--- config.mk ---
export PLATFORM = asap7
export DESIGN_NAME = instr_encoder
export DESIGN_NICKNAME = d
export VERILOG_FILES = /design/src/rtl/instr_encoder.sv
export SDC_FILE = /design/constraint.sdc
export NUM_CORES = 1
export LEC_CHECK = 0
export ABC_AREA = 1
export BUFFER_PORTS_ARGS = -buffer_cell BUFx3_ASAP7_75t_R
export CORE_ASPECT_RATIO = 1.25
export CORE_MARGIN = 1
export CORE_UTILIZATION = 41
export CORNER = BC
export DETAILED_ROUTE_END_ITERATION = 8
export GPL_ROUTABILITY_DRIVEN = 0
export PLACE_DENSITY = 0.78
export SYNTH_ARGS = -nofsm -noshare
export SYNTH_HDL_FRONTEND = slang
export SYNTH_SLANG_ARGS = --single-unit
--- constraint.sdc ---
# times in ps, capacitances in fF
create_clock -name clk -period 250 [get_ports clk]
set_input_delay 50 -clock clk [delete_from_list [all_inputs] [get_ports clk]]
set_output_delay 50 -clock clk [all_outputs]
set_load 2 [all_outputs]
--- src/rtl/instr_encoder.sv ---
// Program loader: validates field-level instruction requests, packs them into
// 32-bit words and writes them sequentially to program memory with a held-write handshake.
module instr_encoder #(
    parameter int ADDR_WIDTH = 10,
    parameter int BASE_ADDR  = 0
) (
    input  logic                  clk,
    input  logic                  reset,
    input  logic                  start,
    input  logic                  in_valid,
    output logic                  in_ready,
    input  logic [5:0]            in_opcode,
    input  logic [4:0]            in_rc,
    input  logic [4:0]            in_ra,
    input  logic [4:0]            in_rb,
    input  logic [15:0]           in_lit,
    output logic [ADDR_WIDTH-1:0] mem_addr,
    output logic [31:0]           mem_wdata,
    output logic                  mem_we,
    input  logic                  mem_ack,
    output logic                  busy,
    output logic                  done,
    output logic                  err,
    output logic [1:0]            err_code,
    output logic [ADDR_WIDTH:0]   word_count,
    output logic [2:0]            dbg_state
);

    // Handshakes: a bundle transfers on a rising edge where in_valid && in_ready;
    // a write completes on a rising edge where mem_we && mem_ack. mem_we, mem_addr
    // and mem_wdata hold steady until that edge.
    typedef enum logic [2:0] {
        S_IDLE   = 3'd0,
        S_ACCEPT = 3'd1,
        S_WRITE  = 3'd2,
        S_DONE   = 3'd3,
        S_ERROR  = 3'd4
    } state_t;

    localparam logic [ADDR_WIDTH:0]   CAPACITY = {1'b1, {ADDR_WIDTH{1'b0}}};
    localparam logic [ADDR_WIDTH-1:0] BASE     = ADDR_WIDTH'(BASE_ADDR);

    state_t                r_state;
    logic                  r_in_ready;
    logic                  r_mem_we;
    logic [ADDR_WIDTH-1:0] r_addr;
    logic [31:0]           r_wdata;
    logic                  r_busy;
    logic                  r_done;
    logic                  r_err;
    logic [1:0]            r_err_code;
    logic [ADDR_WIDTH:0]   r_count;
    logic                  r_is_exit;

    logic                  w_is_exit;
    logic                  w_legal;
    logic [31:0]           w_word;
    logic [ADDR_WIDTH:0]   w_count_next;

    // Legal space: EXIT, 011xxx, and 1xxxxx except the xxx=111 slot of each group.
    always_comb begin
        w_is_exit = (in_opcode == 6'b000000);
        w_legal   = w_is_exit
                  || (in_opcode[5:3] == 3'b011)
                  || (in_opcode[5] && (in_opcode[2:0] != 3'b111));
        if (w_is_exit) begin
            w_word = 32'h0;
        end else if (in_opcode[5:4] == 2'b10) begin
            w_word = {in_opcode, in_rc, in_ra, in_rb, 11'b0};
        end else begin
            w_word = {in_opcode, in_rc, in_ra, in_lit};
        end
    end

    assign w_count_next = r_count + 1'b1;

    always_ff @(posedge clk) begin
        if (reset) begin
            r_state    <= S_IDLE;
            r_in_ready <= 1'b0;
            r_mem_we   <= 1'b0;
            r_addr     <= '0;
            r_wdata    <= 32'h0;
            r_busy     <= 1'b0;
            r_done     <= 1'b0;
            r_err      <= 1'b0;
            r_err_code <= 2'd0;
            r_count    <= '0;
            r_is_exit  <= 1'b0;
        end else if (start) begin
            // Restart from any state; a pending write or a coincident bundle is dropped.
            r_state    <= S_ACCEPT;
            r_in_ready <= 1'b1;
            r_mem_we   <= 1'b0;
            r_addr     <= BASE;
            r_busy     <= 1'b1;
            r_done     <= 1'b0;
            r_err      <= 1'b0;
            r_err_code <= 2'd0;
            r_count    <= '0;
            r_is_exit  <= 1'b0;
        end else begin
            case (r_state)
                S_ACCEPT: begin
                    if (in_valid) begin
                        r_in_ready <= 1'b0;
                        if (!w_legal) begin
                            r_state    <= S_ERROR;
                            r_busy     <= 1'b0;
                            r_err      <= 1'b1;
                            r_err_code <= 2'd1;
                        end else begin
                            r_state   <= S_WRITE;
                            r_mem_we  <= 1'b1;
                            r_wdata   <= w_word;
                            r_is_exit <= w_is_exit;
                        end
                    end
                end
                S_WRITE: begin
                    if (mem_ack) begin
                        r_mem_we <= 1'b0;
                        r_count  <= w_count_next;
                        r_addr   <= r_addr + 1'b1;
                        if (r_is_exit) begin
                            r_state <= S_DONE;
                            r_busy  <= 1'b0;
                            r_done  <= 1'b1;
                        end else if (w_count_next == CAPACITY) begin
                            r_state    <= S_ERROR;
                            r_busy     <= 1'b0;
                            r_err      <= 1'b1;
                            r_err_code <= 2'd2;
                        end else begin
                            r_state    <= S_ACCEPT;
                            r_in_ready <= 1'b1;
                        end
                    end
                end
                default: ;
            endcase
        end
    end

    assign in_ready   = r_in_ready;
    assign mem_we     = r_mem_we;
    assign mem_addr   = r_addr;
    assign mem_wdata  = r_wdata;
    assign busy       = r_busy;
    assign done       = r_done;
    assign err        = r_err;
    assign err_code   = r_err_code;
    assign word_count = r_count;
    assign dbg_state  = r_state;

endmodule

--- asap7_excerpts/config.mk ---
# From asap7/config.mk (excerpt)
# A value set with ?= is a default, which the design's own settings replace.
export DONT_USE_CELLS          = *x1p*_ASAP7* *xp*_ASAP7*
export DONT_USE_CELLS          += SDF* ICG*
export IO_PLACER_H             ?= M4
export IO_PLACER_V             ?= M5
export PLACE_DENSITY ?= 0.60
export MIN_ROUTING_LAYER       ?= M2
export MIN_CLK_ROUTING_LAYER   ?= M4
export MAX_ROUTING_LAYER       ?= M7
--- asap7_excerpts/tech.lef ---
# From asap7/lef/asap7_tech_1x_201209.lef (excerpt)
LAYER M2
  TYPE ROUTING ;
  DIRECTION HORIZONTAL ;
  WIDTH 0.018 ;
  PITCH 0.045 0.036 ;
END M2
LAYER M3
  TYPE ROUTING ;
  DIRECTION VERTICAL ;
  PITCH 0.036 ;
  WIDTH 0.018 ;
END M3
LAYER M4
  TYPE ROUTING ;
  DIRECTION HORIZONTAL ;
  PITCH 0.048 ;
  WIDTH 0.024 ;
END M4
LAYER M5
  TYPE ROUTING ;
  DIRECTION VERTICAL ;
  PITCH 0.048 ;
  WIDTH 0.024 ;
END M5
LAYER M6
  TYPE ROUTING ;
  DIRECTION HORIZONTAL ;
  PITCH 0.064 ;
  WIDTH 0.032 ;
END M6
LAYER M7
  TYPE ROUTING ;
  DIRECTION VERTICAL ;
  PITCH 0.064 ;
  WIDTH 0.032 ;
  TYPE ROUTING ;
  DIRECTION VERTICAL ;
END M7
# From asap7/lef/asap7sc7p5t_28_R_1x_220121a.lef (excerpt)
SITE asap7sc7p5t
  CLASS CORE ;
  SIZE 0.054 BY 0.270 ;
END asap7sc7p5t
--- asap7_excerpts/setRC.tcl ---
# From asap7/setRC.tcl (excerpt)
# Resistance in kohm and capacitance in fF, per um of wire. Final timing uses extracted values instead.
set_layer_rc -layer M2 -resistance 4.62311E-02 -capacitance 1.84542E-01
set_layer_rc -layer M3 -resistance 3.63251E-02 -capacitance 1.53955E-01
set_layer_rc -layer M4 -resistance 2.03083E-02 -capacitance 1.89434E-01
set_layer_rc -layer M5 -resistance 1.93005E-02 -capacitance 1.71593E-01
set_layer_rc -layer M6 -resistance 1.18619E-02 -capacitance 1.76146E-01
set_layer_rc -layer M7 -resistance 1.25311E-02 -capacitance 1.47030E-01
set_wire_rc -signal -resistance 3.23151E-02 -capacitance 1.73323E-01
set_wire_rc -clock -resistance 5.13971E-02 -capacitance 1.44549E-01
--- asap7_excerpts/cells.lib ---
/* Parts of the Liberty data used for synthesis and timing (excerpt, values as in the source).
   Cells: for some kinds of gate, the type with the most instances after synthesis of run 1. It also
   covers part of the worst setup path after synthesis of run 1. Delay tables are given for some
   arcs of that path. Of an arc's conditions, only those that set its delay on the path are kept.
   Units and nominal conditions, the same in each file, are given once. Everything else is left out.
   */
/* asap7/lib/NLDM/asap7sc7p5t_AO_RVT_FF_nldm_211120.lib.gz */
library (asap7sc7p5t_AO_RVT_FF_nldm_211120) {
  delay_model : table_lookup;
  capacitive_load_unit (1,ff);
  leakage_power_unit : "1pW";
  time_unit : "1ps";
  voltage_unit : "1V";
  nom_temperature : 0;
  nom_voltage : 0.77;
  operating_conditions (PVT_0P77V_0C) {
    process : 1;
    temperature : 0;
    voltage : 0.77;
  }
  lu_table_template (delay_template_7x7_x1) {
    variable_1 : input_net_transition;
    variable_2 : total_output_net_capacitance;
  }
  cell (AO21x1_ASAP7_75t_R) {
    area : 0.08748;
    pin (Y) {
      direction : output;
      function : "(A1 * A2) + (B)";
      timing () {
        related_pin : "B";
        timing_sense : positive_unate;
        timing_type : combinational;
        when : "(!A1 * A2)";
        cell_rise (delay_template_7x7_x1) {
          index_1 ("5, 10, 20, 40, 80, 160, 320");
          index_2 ("0.72, 1.44, 2.88, 5.76, 11.52, 23.04, 46.08");
          values ( \
            "10.343, 12.4777, 16.3956, 24.0208, 39.1377, 69.298, 129.574", \
            "11.8318, 13.9384, 17.8686, 25.4949, 40.6422, 70.8095, 131.094", \
            "13.9533, 16.1035, 20.0729, 27.7224, 42.8609, 73.0289, 133.312", \
            "16.7949, 18.9545, 22.9151, 30.5959, 45.7958, 75.9679, 136.258", \
            "20.3276, 22.5761, 26.5879, 34.2678, 49.4493, 79.7124, 140.036", \
            "24.4726, 26.9243, 31.0385, 38.7229, 53.9251, 84.197, 144.622", \
            "28.6874, 31.5124, 35.9731, 43.7917, 58.9716, 89.3005, 149.705" \
          );
        }
      }
    }
    pin (A1) {
      direction : input;
      capacitance : 0.620008;
    }
    pin (A2) {
      direction : input;
      capacitance : 0.634173;
    }
    pin (B) {
      direction : input;
      capacitance : 0.634463;
    }
  }
  cell (AOI21x1_ASAP7_75t_R) {
    area : 0.11664;
    leakage_power () {
      value : 80.7926;
    }
    pin (Y) {
      direction : output;
      function : "(!A1 * !B) + (!A2 * !B)";
    }
    pin (A1) {
      direction : input;
      capacitance : 1.23979;
    }
    pin (A2) {
      direction : input;
      capacitance : 1.08977;
    }
    pin (B) {
      direction : input;
      capacitance : 1.24162;
    }
  }
}
/* asap7/lib/NLDM/asap7sc7p5t_INVBUF_RVT_FF_nldm_220122.lib.gz */
library (asap7sc7p5t_INVBUF_RVT_FF_nldm_211120) {
  cell (INVx1_ASAP7_75t_R) {
    area : 0.04374;
    leakage_power () {
      value : 32.6162;
    }
    pin (Y) {
      direction : output;
      function : "!A";
    }
    pin (A) {
      direction : input;
      capacitance : 0.683716;
    }
  }
}
/* asap7/lib/NLDM/asap7sc7p5t_SIMPLE_RVT_FF_nldm_211120.lib.gz */
library (asap7sc7p5t_SIMPLE_RVT_FF_nldm_250407) {
  lu_table_template (delay_template_7x7) {
    variable_1 : input_net_transition;
    variable_2 : total_output_net_capacitance;
  }
  cell (NAND2x2_ASAP7_75t_R) {
    area : 0.1458;
    pin (Y) {
      direction : output;
      function : "(!A) + (!B)";
      timing () {
        related_pin : "B";
        timing_sense : negative_unate;
        timing_type : combinational;
        cell_rise (delay_template_7x7) {
          index_1 ("5, 10, 20, 40, 80, 160, 320");
          index_2 ("1.44, 2.88, 5.76, 11.52, 23.04, 46.08, 92.16");
          values ( \
            "6.34255, 8.44249, 12.4331, 20.1678, 35.4578, 65.9191, 126.773", \
            "7.92297, 10.0419, 14.0515, 21.8378, 37.182, 67.673, 128.519", \
            "10.1703, 12.9648, 17.418, 25.23, 40.6147, 71.1516, 132.055", \
            "13.4707, 17.103, 22.9483, 32.1045, 47.5638, 78.1597, 139.102", \
            "18.4065, 23.1983, 30.8732, 42.9056, 61.3501, 92.3147, 153.208", \
            "26.0384, 32.2279, 42.4121, 58.3301, 82.613, 119.963, 181.664", \
            "38.362, 46.5426, 59.8287, 80.7345, 113.105, 162.384, 237.035" \
          );
        }
      }
    }
    pin (A) {
      direction : input;
      capacitance : 2.09909;
    }
    pin (B) {
      direction : input;
      capacitance : 2.22176;
    }
  }
  cell (NOR2x2_ASAP7_75t_R) {
    area : 0.1458;
    pin (Y) {
      direction : output;
      function : "(!A * !B)";
      timing () {
        related_pin : "B";
        timing_sense : negative_unate;
        timing_type : combinational;
        cell_fall (delay_template_7x7) {
          index_1 ("5, 10, 20, 40, 80, 160, 320");
          index_2 ("1.44, 2.88, 5.76, 11.52, 23.04, 46.08, 92.16");
          values ( \
            "5.86813, 7.70801, 11.1926, 17.9782, 31.4243, 58.2218, 111.784", \
            "7.20706, 9.18673, 12.7118, 19.545, 33.0224, 59.8424, 113.377", \
            "8.93499, 11.553, 15.7468, 22.679, 36.2024, 63.0602, 116.682", \
            "11.2469, 14.6501, 20.1329, 28.7236, 42.6161, 69.531, 123.135", \
            "14.3224, 18.793, 26.023, 37.358, 54.6758, 82.4575, 136.105", \
            "18.4472, 24.3319, 33.7411, 48.7668, 71.5415, 106.529, 162.142", \
            "23.7494, 31.6237, 44.0818, 63.6772, 93.9787, 140.067, 210.148" \
          );
        }
      }
    }
    pin (A) {
      direction : input;
      capacitance : 2.10831;
    }
    pin (B) {
      direction : input;
      capacitance : 2.22658;
    }
  }
}
/* asap7/lib/NLDM/asap7sc7p5t_SEQ_RVT_FF_nldm_220123.lib */
library (asap7sc7p5t_SEQ_RVT_FF_nldm_220123) {
  cell (DFFHQNx1_ASAP7_75t_R) {
    area : 0.2916;
    leakage_power () {
      value : 150.698;
    }
    pin (QN) {
      direction : output;
      function : "IQN";
    }
    pin (CLK) {
      direction : input;
      capacitance : 0.52201;
    }
    pin (D) {
      direction : input;
      capacitance : 0.62135;
    }
    ff (IQN,IQNN) {
      clocked_on : "CLK";
      next_state : "!D";
    }
  }
}
-- Yosys cells after proc, flatten, opt, wreduce, memory -nomap -nowiden
Cells that the tools add are included.
- bits in registers: 64
- bits of input ports: 42
- output and inout port bits: 63
- logic and storage cells: 88
- add/sub/neg operators: 2
- eq/ne operators: 18
- multiplexer cells: 38
- bitwise gates (word level): 1
- reduce and logical (&&, ||, !) cells: 17
- operators by type and width (kind ; count):
    $mux W32 ; 1
    $mux W1 ; 20
    $ne A3 B3 Y1 const B ; 6
    $mux W16 ; 1
    $mux W3 ; 5
    $ne A2 B2 Y1 const B ; 6
    $reduce_and A3 Y1 ; 4
    $add A11 B1 Y11 const B ; 1
    $eq A11 B11 Y1 const B ; 1
    $add A10 B1 Y10 const B ; 1
    $mux W2 ; 5
    $reduce_and A5 Y1 ; 2
    $pmux W1 S2 ; 4
    $reduce_and A4 Y1 ; 2
    $eq A3 B2 Y1 const B ; 2
    $logic_not A6 Y1 ; 1
    $pmux W3 S2 ; 1
    $reduce_and A6 Y1 ; 1
    $ne A4 B4 Y1 const B ; 1
    $pmux W2 S2 ; 1
    $eq A3 B1 Y1 const B ; 1
    $reduce_bool A3 Y1 ; 1
    $eq A2 B2 Y1 const B ; 1
    $logic_or A1 B1 Y1 ; 2
    other kinds (5) ; 5

-- Longest topological paths before layout
Gate-level depths: netlist of run 1.
- word-level depth: 7
- mapped depth: 10
- depth with buffers taken out: 9

-- Worst setup path before layout of run 1
No wires, ideal clock.
- kind: input port to flip-flop
- start point: in in_opcode[5]
- end point: reg r_wdata[25], in the netlist mem_wdata[25]
- setup time: 14.9 ps
- data arrival time: 186.2 ps
- data required time: 235.1 ps
- path slack: 48.9 ps
- stages: 10
- buffers on the path: 2
- cell sequence: BUFx6f NOR2x1 INVx2 NOR2x2 NOR2x2 NOR2x2 NAND2x2 BUFx6f AO21x1 AND2x4
- cells in the longest elaborated chain, start to end: 4
- elaborated cells between the ends (all ways): 7
- classes of those cells: eq/ne (1); mux (1); reduce/logical (5)
- ends and longest elaborated chain (element ; RTL line ; source):
    from (decl) ; 12 ; input logic [5:0] in_opcode,
    $logic_not A6 Y1 or $eq A3 B2 Y1 (tied branches) ; 62, 64 ;
    $logic_or A1 B1 Y1 ; 64 ; || (in_opcode[5:3] == 3'b011)
    $logic_or A1 B1 Y1 ; 65 ; || (in_opcode[5] && (in_opcode[2:0] != 3'b111));
    $reduce_and A4 Y1 (no source line) ; - ;
    to (signal assigned) ; 115 ; r_wdata <= w_word;
    to (decl) ; 47 ; logic [31:0] r_wdata;
Parallel ways exist; a longest one is shown, timed or not.
A chain may end at the register's enable or synchronous reset.

-- Worst setup path after layout of run 1
- start point: reg r_state[0], in the netlist dbg_state[0]
- end point: reg r_wdata[19], in the netlist mem_wdata[19]
- cells in the longest elaborated chain, start to end: 2
- ends and longest elaborated chain (element ; RTL line ; source):
    from (decl) ; 43 ; state_t r_state;
    from (signal assigned) ; 79 ; r_state <= S_IDLE;
    from (signal assigned) ; 92 ; r_state <= S_ACCEPT;
    from (signal assigned) ; 108 ; r_state <= S_ERROR;
    $eq A3 B1 Y1 ; 103 ; case (r_state)
    $reduce_and A4 Y1 (no source line) ; - ;
No other way between the ends.

-- Use of the excerpt's cells after synthesis of run 1
- instances and area (cell ; count ; area of all instances (µm²)):
    INVx1 ; 77 ; 3.368
    DFFHQNx1 ; 64 ; 18.662
    AOI21x1 ; 44 ; 5.132
    AO21x1 ; 33 ; 2.887
    NAND2x2 ; 3 ; 0.437
    NOR2x2 ; 3 ; 0.437
    other types (20) ; 165 ; 15.994
    all cells ; 389 ; 46.918

-- Cell delays on the worst setup path before layout of run 1
No wires, ideal clock.
- kind: input port to flip-flop
- input arrival: 50.0 ps
- arc by arc (cell ; arc ; edge in and out ; input transition (ps) ; output load (fF) ; arc delay (ps)):
    BUFx6f ; A->Y ; rise->rise ; 0.0 ; 9.27 ; 13.1
    NOR2x1 ; A->Y ; rise->fall ; 12.6 ; 1.32 ; 10.7
    INVx2 ; A->Y ; fall->rise ; 12.1 ; 2.04 ; 7.7
    NOR2x2 ; A->Y ; rise->fall ; 9.2 ; 3.40 ; 10.7
    NOR2x2 ; A->Y ; fall->rise ; 13.5 ; 4.00 ; 12.2
    NOR2x2 ; B->Y ; rise->fall ; 17.3 ; 3.32 ; 11.5
    NAND2x2 ; B->Y ; fall->rise ; 14.5 ; 9.62 ; 20.8
    BUFx6f ; A->Y ; rise->rise ; 35.8 ; 10.43 ; 22.2
    AO21x1 ; B->Y ; rise->rise ; 14.5 ; 1.13 ; 14.0
    AND2x4 ; A->Y ; rise->rise ; 10.4 ; 0.62 ; 13.2
- data arrival time: 186.2 ps
- data required time: 235.1 ps
- path slack: 48.9 ps

==> results.yml, run 1 <==
power_and_ir_drop:
  internal_power_w: 0.0006404
  power_leakage_nw: 38.28
  power_switching_w: 0.0002037
  seq_power_share_pct: 48.4
  cellPowerDensity_mw_per_mm2: 14180
  vdd_drop_max_mv: 4.480
  combPwrFrac_pct: 13.6
  clock_power_share_pct: 38.0
  sw_frac_of_total_pct: 24.13
logic_synthesis:
  synth_cell_types: 26
  synth.most_common_cell: "INVx1"
  synthTopCellsByArea: "DFFHQNx1 (40%), AOI21x1 (11%), INVx1 (7.2%)"
  synth_top_area_cell: "DFFHQNx1"
  synth_top_flop_cell: "DFFHQNx1"
  netlist.area_leader.share_pct: 39.78
  netlist_instances: 389
  syn_area_per_cell_um2: 0.1206
  ys_seq_area_share_pct: 39.78
  synth.top_cells.by_count: "INVx1 (77), DFFHQNx1 (64), AOI21x1 (44)"
  synthArstFlopShare_pct: 0
  synth_fp_nets: 431
  syn-cell-area_um2: 46.92
  synth_warnings: 1
  synth-seq-cells: 64
timing:
  fmax_mhz: 4978
  clock_skew_ps: 2.670
  period_needed_ps: 200.9
  rsz0062_at_grt: "false"
  setup_tns_ps: 0
  hold_viol: 0
  fin_crit_sh_pct: 80.36
  drv_slew: 0
  finalSetupViolations: 0
  slew_headroom_pct: 72.88
  tightest_slew_ps: 86.77
finish:
  fin_util_pct: 52.72
  num_antenna_cells: 0
  drive_gt1_share_pct: 36.75
  area.growth.synth_to_final_pct: 26.88
  final_cell_area_um2: 59.53
  fillers: 597
  fin_nets: 536
min_path:
  hold_path.class: "input pin to register"
grt:
  grt_pass1_wl_um: 1496
  overflow: 0
  grtUsagem3_pct: 13.22
  m4_usage_pct: 5.180
  use_m2_pct: 14.16
  grt_max_degree: 37
  grt_usage_pct: 7.105
  grt_pass1_vias: 3473
  grt_busiest_layer: "M2"
routing:
  detail-route-antenna-nets: 0
  vias_per_cell: 5.732
  totalWireLength_um: 883
  drtIter0Drc: 41
  first_pass_iters: 3
  drc: 0
  wl_per_cell_um: 1.507
  vias: 3359
placed_design:
  dpl.hpwl_um: 713.9
  dpl_cell_area_um2: 57.65
  place.port_buffers: 104
setup_path:
  r2r_slack_ps: 49
  cp_max_fo: 36
  critPathArrivalTime_ps: 243
  crit_path_max_incr_delay_ps: 49
  cpMaxStageDelayCell: "DFFHQNx1"
  crit_path_end: "mem_wdata[19]"
  critPathKind: "register to register"
  crit_path_cell_trace: "INVx3 -> AND4x1 -> INVx1 -> NOR2x2 -> NAND2x2 -> BUFx6f -> AO21x1 -> AND2x2"
  crit_start: "dbg_state[0]"
  reg2reg_to: "mem_wdata[19]"
  reg2reg_from: "dbg_state[0]"
  r2r_cells: 8
  required_ps: 292
  crit_path_start_kind: "register"
  end_kind: "register"
floorplanning:
  start_util_pct: 41.55
  die_area_um2: 161.5
  rows: 44
  die_h_um: 13.96
  ios: 105
  fp.dieW_um: 11.57
  core_area_um2: 112.9
job:
  cap_viol_max_count: 0
cts:
  cts-root-buf: "BUFx4"
  cts_tree: "done"
  cts_resized: 0
  clk_path_buf_depth: 2
  h-tree-depth: 3
  hold_buffers: 0
  numCtsBuffers: 9
  cts_setup_buffers: 0
  clkSlewWorstSetupHoldPaths_ps: 16
  clk_latency_ps: 46
  clock-sinks: 64
outcome:
  outcome: "finished clean"
flip-flops by register name, indices dropped and copies added (netlist names):
| name | count |
|---|---|
| err_code | 2 |
| in_ready | 1 |
| mem_addr | 10 |
| dbg_state | 3 |
| word_count | 11 |
| mem_wdata | 32 |
| err | 1 |
| r_is_exit | 1 |
| mem_we | 1 |
| busy | 1 |
| done | 1 |
placed cells by master, fill, tap and decap left out, types with 3 or more instances in the layout:
cell,instances
BUFx3,108
DFFHQNx1,64
AO21x1,33
BUFx6f,3
NAND3x1,4
BUFx12,3
OAI21x1,9
AND3x1,27
NOR2x2,3
NOR2x1,32
NOR3x1,3
NAND2x2,3
NAND2x1,19
OA21x2,18
AND2x2,26
BUFx4,9
INVx1,77
AOI21x1,44
cell type report:
type	count	area [um2]	area share, %
well taps	88	2.566	4.311
clock inverters	1	0.07290	0.1225
multi-input cells	228	22.98	38.60
inverters	80	3.558	5.976
clock buffers	14	1.808	3.037
flip-flops and latches	64	18.66	31.35
repair buffers	111	9.885	16.61
critical path, delay by kind of cell, from the launching register on:
| kind | cells | cell delay (ps) |
|---|---|---|
| buffers and inverters | 3 | 48 |
| AOI/OAI and AO/OA | 1 | 22 |
| DFF | 1 | 49 |
| and+or+nand+nor | 4 | 68 |
how the worst min path moves through the flow:
stage	startpoint	end	slack, ps	cells past startpoint
after floorplan	in_ready	in_ready	35	1
after global placement	mem_wdata[29]	mem_wdata[29]	36	1
after detailed placement	mem_wdata[31]	mem_wdata[31]	36	1
after CTS	in_opcode[1]	mem_wdata[27]	18	3
after global routing	in_opcode[3]	mem_wdata[29]	17	3
final	in_opcode[3]	mem_wdata[29]	19	3
power by group through the flow:
stage                     sequential (W)  combinational [W]  clock [W]
final                           0.000409           0.000115   0.000321
after global routing            0.000409           0.000120   0.000334
after CTS                       0.000409           0.000116   0.000324
after detailed placement        0.000422           0.000116          0
after global placement          0.000422           0.000115          0
after floorplan                 0.000421          0.0000752          0
kinds of logic after synthesis:
kind of cell	count (synthesis)	share of synthesized area, %
AO/OA/AOI/OAI	108	24.61
AND/OR/NAND/NOR	120	24.36
buffers and inverters	97	11.25
flip-flops	64	39.78
per-layer routing:
layer	vias up	routed length (um)
M7	-	0
M5	0	39
M6	0	0
M1	1432	-
M4	49	113
M2	1689	328
M3	189	402
stage by stage:
| stage | power, W | setup slack, ps | hold WS, ps | std cells |
|---|---|---|---|---|
| 3_3_place_gp | 0.0005369 | 34.04 | 35.98 | 571 |
| 3_5_place_dp | 0.0005379 | 29.85 | 36.24 | 571 |
| 5_1_grt | 0.0008639 | 39.53 | 16.88 | 586 |
| 6_report | 0.0008442 | 49.10 | 18.83 | 586 |
| 4_1_cts | 0.0008489 | 48.76 | 17.92 | 586 |
| 2_1_floorplan | 0.0004966 | 48.91 | 35.13 | 389 |
Power figures use the tool's default switching activity.
==> run 2, diff against run 1 <==
--- a/config.mk
+++ b/config.mk
@@ -5,7 +5,7 @@
 export SDC_FILE = /design/constraint.sdc
 export NUM_CORES = 1
 export LEC_CHECK = 0
-export ABC_AREA = 1
+export ABC_AREA = 0
 export BUFFER_PORTS_ARGS = -buffer_cell BUFx3_ASAP7_75t_R
 export CORE_ASPECT_RATIO = 1.25
 export CORE_MARGIN = 1
@@ -13,7 +13,7 @@
 export CORNER = BC
 export DETAILED_ROUTE_END_ITERATION = 8
 export GPL_ROUTABILITY_DRIVEN = 0
-export PLACE_DENSITY = 0.78
+export PLACE_DENSITY = 0.79
 export SYNTH_ARGS = -nofsm -noshare
 export SYNTH_HDL_FRONTEND = slang
 export SYNTH_SLANG_ARGS = --single-unit
==> constraint.sdc (replaced) <==
# times in ps, capacitances in fF
create_clock -name clk -period 200 [get_ports clk]
set_input_delay 40 -clock clk [delete_from_list [all_inputs] [get_ports clk]]
set_output_delay 40 -clock clk [all_outputs]
set_load 2 [all_outputs]
==> results.yml, run 2 <==
logic_synthesis:
  syn_area_per_cell_um2: 0.1221
  netlist.area_leader.share_pct: 41.44
  synth_top_flop_cell: "DFFHQNx1"
  synth_warnings: 1
  synthTopCellsByArea: "DFFHQNx1 (41%), AND3x1 (9.9%), INVx1 (6.6%)"
  synth.top_cells.by_count: "INVx1 (68), DFFHQNx1 (64), AND3x1 (51)"
  yosys.area_share.simple_pct: 26.84
  synth_fa_ha_area_share_pct: 0
  synth-compound-area-share_pct: 17.32
  synth_fp_nets: 411
  synth-seq-cells: 64
  syn-cell-area_um2: 45.04
  synthArstFlopShare_pct: 0
  synth_top_area_cell: "DFFHQNx1"
  ys_seq_area_share_pct: 41.44
  synthXorXnorAreaFrac_pct: 3.561
  synth_comb_area_leader: "simple AND/OR/NAND/NOR gates"
  synth.most_common_cell: "INVx1"
  synth_cell_types: 30
  netlist_instances: 369
floorplanning:
  ios: 105
  core_area_um2: 108.5
  rows: 43
  start_util_pct: 41.52
  die_h_um: 13.72
  die_area_um2: 156.0
  fp.dieW_um: 11.37
cts:
  clkSlewWorstSetupHoldPaths_ps: 16
  numCtsBuffers: 9
  cts_tree: "done"
  clk_path_buf_depth: 2
  h-tree-depth: 3
  clk_latency_ps: 45
  cts_setup_buffers: 0
  hold_buffers: 0
  clock-sinks: 64
  cts_resized: 0
  cts-root-buf: "BUFx4"
finish:
  num_antenna_cells: 0
  largest_reg_flops: 32
  fin_util_pct: 54.75
  area.growth.synth_to_final_pct: 31.85
  final_cell_mix: "BUFx3 (130), INVx1 (68), DFFHQNx1 (62), AND3x1 (51), AO21x1 (32)"
  fin_nets: 535
  drive_gt1_share_pct: 42.97
  final_common_cell: "BUFx3"
routing:
  drc: 0
  vias: 3509
  vias_per_cell: 6.009
  totalWireLength_um: 953
  detail-route-antenna-nets: 0
  drt-m2-wl_um: 346
  wl_m3_um: 436
  drtIter0Drc: 45
  first_pass_iters: 3
  wl_per_cell_um: 1.632
  dr_wl_m4_um: 128
setup_path:
  required_ps: 237
  cp_max_fo: 4
  crit_path_start_kind: "register"
  critPathArrivalTime_ps: 232
  critPathKind: "register to register"
  end_kind: "register"
min_path:
  hold_path.class: "input pin to register"
timing:
  finalSetupViolations: 0
  drv_slew: 0
  fmax_mhz: 5143
  period_needed_ps: 194.4
  rsz0062_at_grt: "false"
  slew_headroom_pct: 78.15
  hold_viol: 0
  fin_crit_sh_pct: 97.22
  tightest_slew_ps: 69.93
  clock_skew_ps: 2.411
outcome:
  outcome: "finished clean"
power_and_ir_drop:
  seq_power_share_pct: 48.4
  cellPowerDensity_mw_per_mm2: 17480
  clock_power_share_pct: 38.5
  combPwrFrac_pct: 13.1
  fin_total_pwr_w: 0.001038
  vdd_drop_max_mv: 6.246
  internal_power_w: 0.0007971
  power_leakage_nw: 41.57
  sw_frac_of_total_pct: 23.21
  power_switching_w: 0.0002409
grt:
  overflow: 0
  grt_pass1_vias: 3583
  grt_pass1_wl_um: 1578
  grt_usage_pct: 7.773
  grt_max_degree: 29
placed_design:
  dpl.hpwl_um: 770.2
  place.port_buffers: 104
job:
  cap_viol_max_count: 0
[run 2: cell count changes in the layout (fill, tap and decap cells not counted), sizes merged, moves of 22 or more]
cell	delta
NOR2	-25
AND3	+24
AOI21	-38
BUF	+22
[run 2: layer usage]
metal	vias to the layer above	track usage [%]	part of all wire (%)
M1	1458	-	-
M2	1795	15.83	36
M3	205	14.51	46
M4	49	4.912	13
M5	2	3.161	4.3
M6	0	0	0
M7	-	0	0
[run 2: critical path, stage by stage (launching register included)]
cell      delay [ps]
DFFHQNx2          51
NAND2x2           11
OR5x1             43
OR5x1             43
XNOR2x2           24
AND2x2            14
[run 2: area by class of cell]
type,instances,area [um2]
fill,545,49.08
multi-input combinational,216,21.49
sequential,64,18.69
timing repair buffer,132,11.66
inverter,70,3.120
tap,86,2.508
clock buffer,15,1.837
clock inverter,1,0.07290
[run 2: through the flow]
stage                     setup WS [ps]  setup TNS [ps]  area (um2)  cells  hold slack, ps
final                             5.561               0       59.38    584           7.520
after detailed placement        -0.1037         -0.1037       57.47    568           37.05
after global placement            2.612               0       57.47    568           36.56
after CTS                         5.583               0       59.38    584           7.224
after global routing              1.969               0       59.38    584           5.926
after floorplan                  0.6698               0       45.07    369           35.29
[run 2: final timing paths]
check / start / to / slack [ps] / cells past startpoint
worst max-delay path: dbg_state[0] / mem_addr[7] / 6 / 5
worst min-delay path: reset / in_ready / 8 / 2
worst max register to register: dbg_state[0] / mem_addr[7] / 6 / 5
worst min register to register: done / done / 37 / 1
[run 2: kinds of logic after synthesis]
family                 after synthesis
AND/OR/NAND/NOR                    134
buffers and inverters               89
AO/OA/AOI/OAI                       72
flip-flops                          64
XOR/XNOR                            10
[run 2: power by group through the flow]
stage / clock, W / sequential, W / combinational (W)
floorplan: 0 / 0.000519 / 0.0000823
global placement: 0 / 0.000519 / 0.000135
detailed placement: 0 / 0.000520 / 0.000136
CTS: 0.000403 / 0.000503 / 0.000136
global route: 0.000420 / 0.000503 / 0.000142
finish: 0.000400 / 0.000503 / 0.000136
==> run 3, diff against run 2 <==
--- a/config.mk
+++ b/config.mk
@@ -13,7 +13,7 @@
 export CORNER = BC
 export DETAILED_ROUTE_END_ITERATION = 8
 export GPL_ROUTABILITY_DRIVEN = 0
-export PLACE_DENSITY = 0.79
+export PLACE_DENSITY = 0.75
 export SYNTH_ARGS = -nofsm -noshare
 export SYNTH_HDL_FRONTEND = slang
 export SYNTH_SLANG_ARGS = --single-unit
==> results.yml, run 3 (synthesized netlist as in run 2, its figures left out) <==
outcome:
  outcome: "finished clean"
timing:
  fin_crit_sh_pct: 97.19
  slew_headroom_pct: 78.48
  tightest_slew_ps: 68.85
  timing.hold.ws_ps: 8.196
  rsz0062_at_grt: "false"
  fmax_mhz: 5144
  finalSetupViolations: 0
  drv_slew: 0
  clock_skew_ps: 2.193
  period_needed_ps: 194.4
  hold_viol: 0
  fin_ws_ps: 5.614
routing:
  totalWireLength_um: 943
  vias_per_cell: 6.019
  first_pass_iters: 4
  detail-route-antenna-nets: 0
  drc: 0
  drtIter0Drc: 68
  wl_per_cell_um: 1.617
  vias: 3509
grt:
  grt_usage_pct: 7.674
  grt_pass1_vias: 3516
  grt_pass1_wl_um: 1563
  grt_max_degree: 29
  overflow: 0
cts:
  clock-sinks: 64
  h-tree-depth: 3
  cts_tree: "done"
  cts-root-buf: "BUFx4"
  numCtsBuffers: 9
  clk_path_buf_depth: 2
  clkSlewWorstSetupHoldPaths_ps: 15
  clk_latency_ps: 45
  hold_buffers: 0
floorplanning:
  start_util_pct: 41.52
  core_area_um2: 108.5
  die_area_um2: 156.0
  ios: 105
  fp.dieW_um: 11.37
  die_h_um: 13.72
  rows: 43
finish:
  fin_util_pct: 54.78
  drive_gt1_share_pct: 42.86
  finalNonFillerCells: 583
  fin_nets: 535
  largest_reg_flops: 32
  final_cell_mix: "BUFx3 (129), INVx1 (68), DFFHQNx1 (62), AND3x1 (51), AO21x1 (32)"
  final_common_cell: "BUFx3"
  num_antenna_cells: 0
  area.growth.synth_to_final_pct: 31.92
job:
  cap_viol_max_count: 0
setup_path:
  crit_path_start_kind: "register"
  r2r_slack_ps: 6
  reg2reg_from: "dbg_state[0]"
  end_kind: "register"
  required_ps: 238
  critPathKind: "register to register"
  cp_max_fo: 5
  reg2reg_to: "mem_addr[7]"
  critPathArrivalTime_ps: 232
  r2r_cells: 5
placed_design:
  place_ws_ps: -1.739
  place.port_buffers: 104
  dpl.hpwl_um: 757.8
  placed_cells: 567
min_path:
  hold_depth: 2
  min_from: "reset"
  hold_path.class: "input pin to register"
  hold_path_end: "in_ready"
power_and_ir_drop:
  power_leakage_nw: 41.64
  cellPowerDensity_mw_per_mm2: 17450
  fin_total_pwr_w: 0.001037
  vdd_drop_max_mv: 5.637
[run 3: changes by cell type in the layout (fill, tap and decap cells not counted), sizes merged]
cell / delta
BUF: -1
[run 3: through the flow]
stage / TNS (ps) / cell area (um2)
floorplan: 0 / 45.07
global placement: 0 / 57.45
detailed placement: -3.269 / 57.45
CTS: 0 / 59.33
global route: 0 / 59.41
finish: 0 / 59.41
[run 3: per-layer routing]
metal / GRT usage [%] / vias to the layer above / wire [um]
M1: - / 1457 / -
M6: 0 / 0 / 0
M2: 15.26 / 1819 / 338
M5: 3.628 / 0 / 44
M7: 0 / - / 0
M4: 4.727 / 41 / 122
M3: 14.34 / 192 / 437
[run 3: area by class of cell]
cell class / count / area, um2
clock buffer: 14 / 1.808
clock inverter: 1 / 0.07290
fill: 603 / 49.05
inverter: 70 / 3.120
multi-input combinational: 216 / 21.49
sequential: 64 / 18.69
tap: 86 / 2.508
timing repair buffer: 132 / 11.72
[run 3: worst max-delay path: stages, from the launching register on]
cell and delay, ps:
DFFHQNx2 50, NAND2x2 12, OR5x1 43, OR5x1 43, XNOR2x2 24, AND2x2 14
[run 3: how the worst max path moves through the flow]
stage,start,end,slack (ps),cells past startpoint
floorplan,dbg_state[0],word_count[7],0.7,6
global placement,dbg_state[2],mem_addr[7],0.7,5
detailed placement,dbg_state[2],mem_addr[7],-2,5
CTS,dbg_state[2],mem_addr[7],2,5
global route,dbg_state[0],mem_addr[7],1,5
finish,dbg_state[0],mem_addr[7],6,5
[run 3: report_power, final]
part           internal (W)  switching, W
Combinational     0.0000729     0.0000630
Clock              0.000228      0.000170
Sequential         0.000496    0.00000662
Total              0.000797      0.000240
[run 3: what timing repair did]
item / 4_1_cts / 5_1_grt
setup buffers: 0 / 1
setup endpoints to repair: 0 / 1
resized for setup: 0 / 0
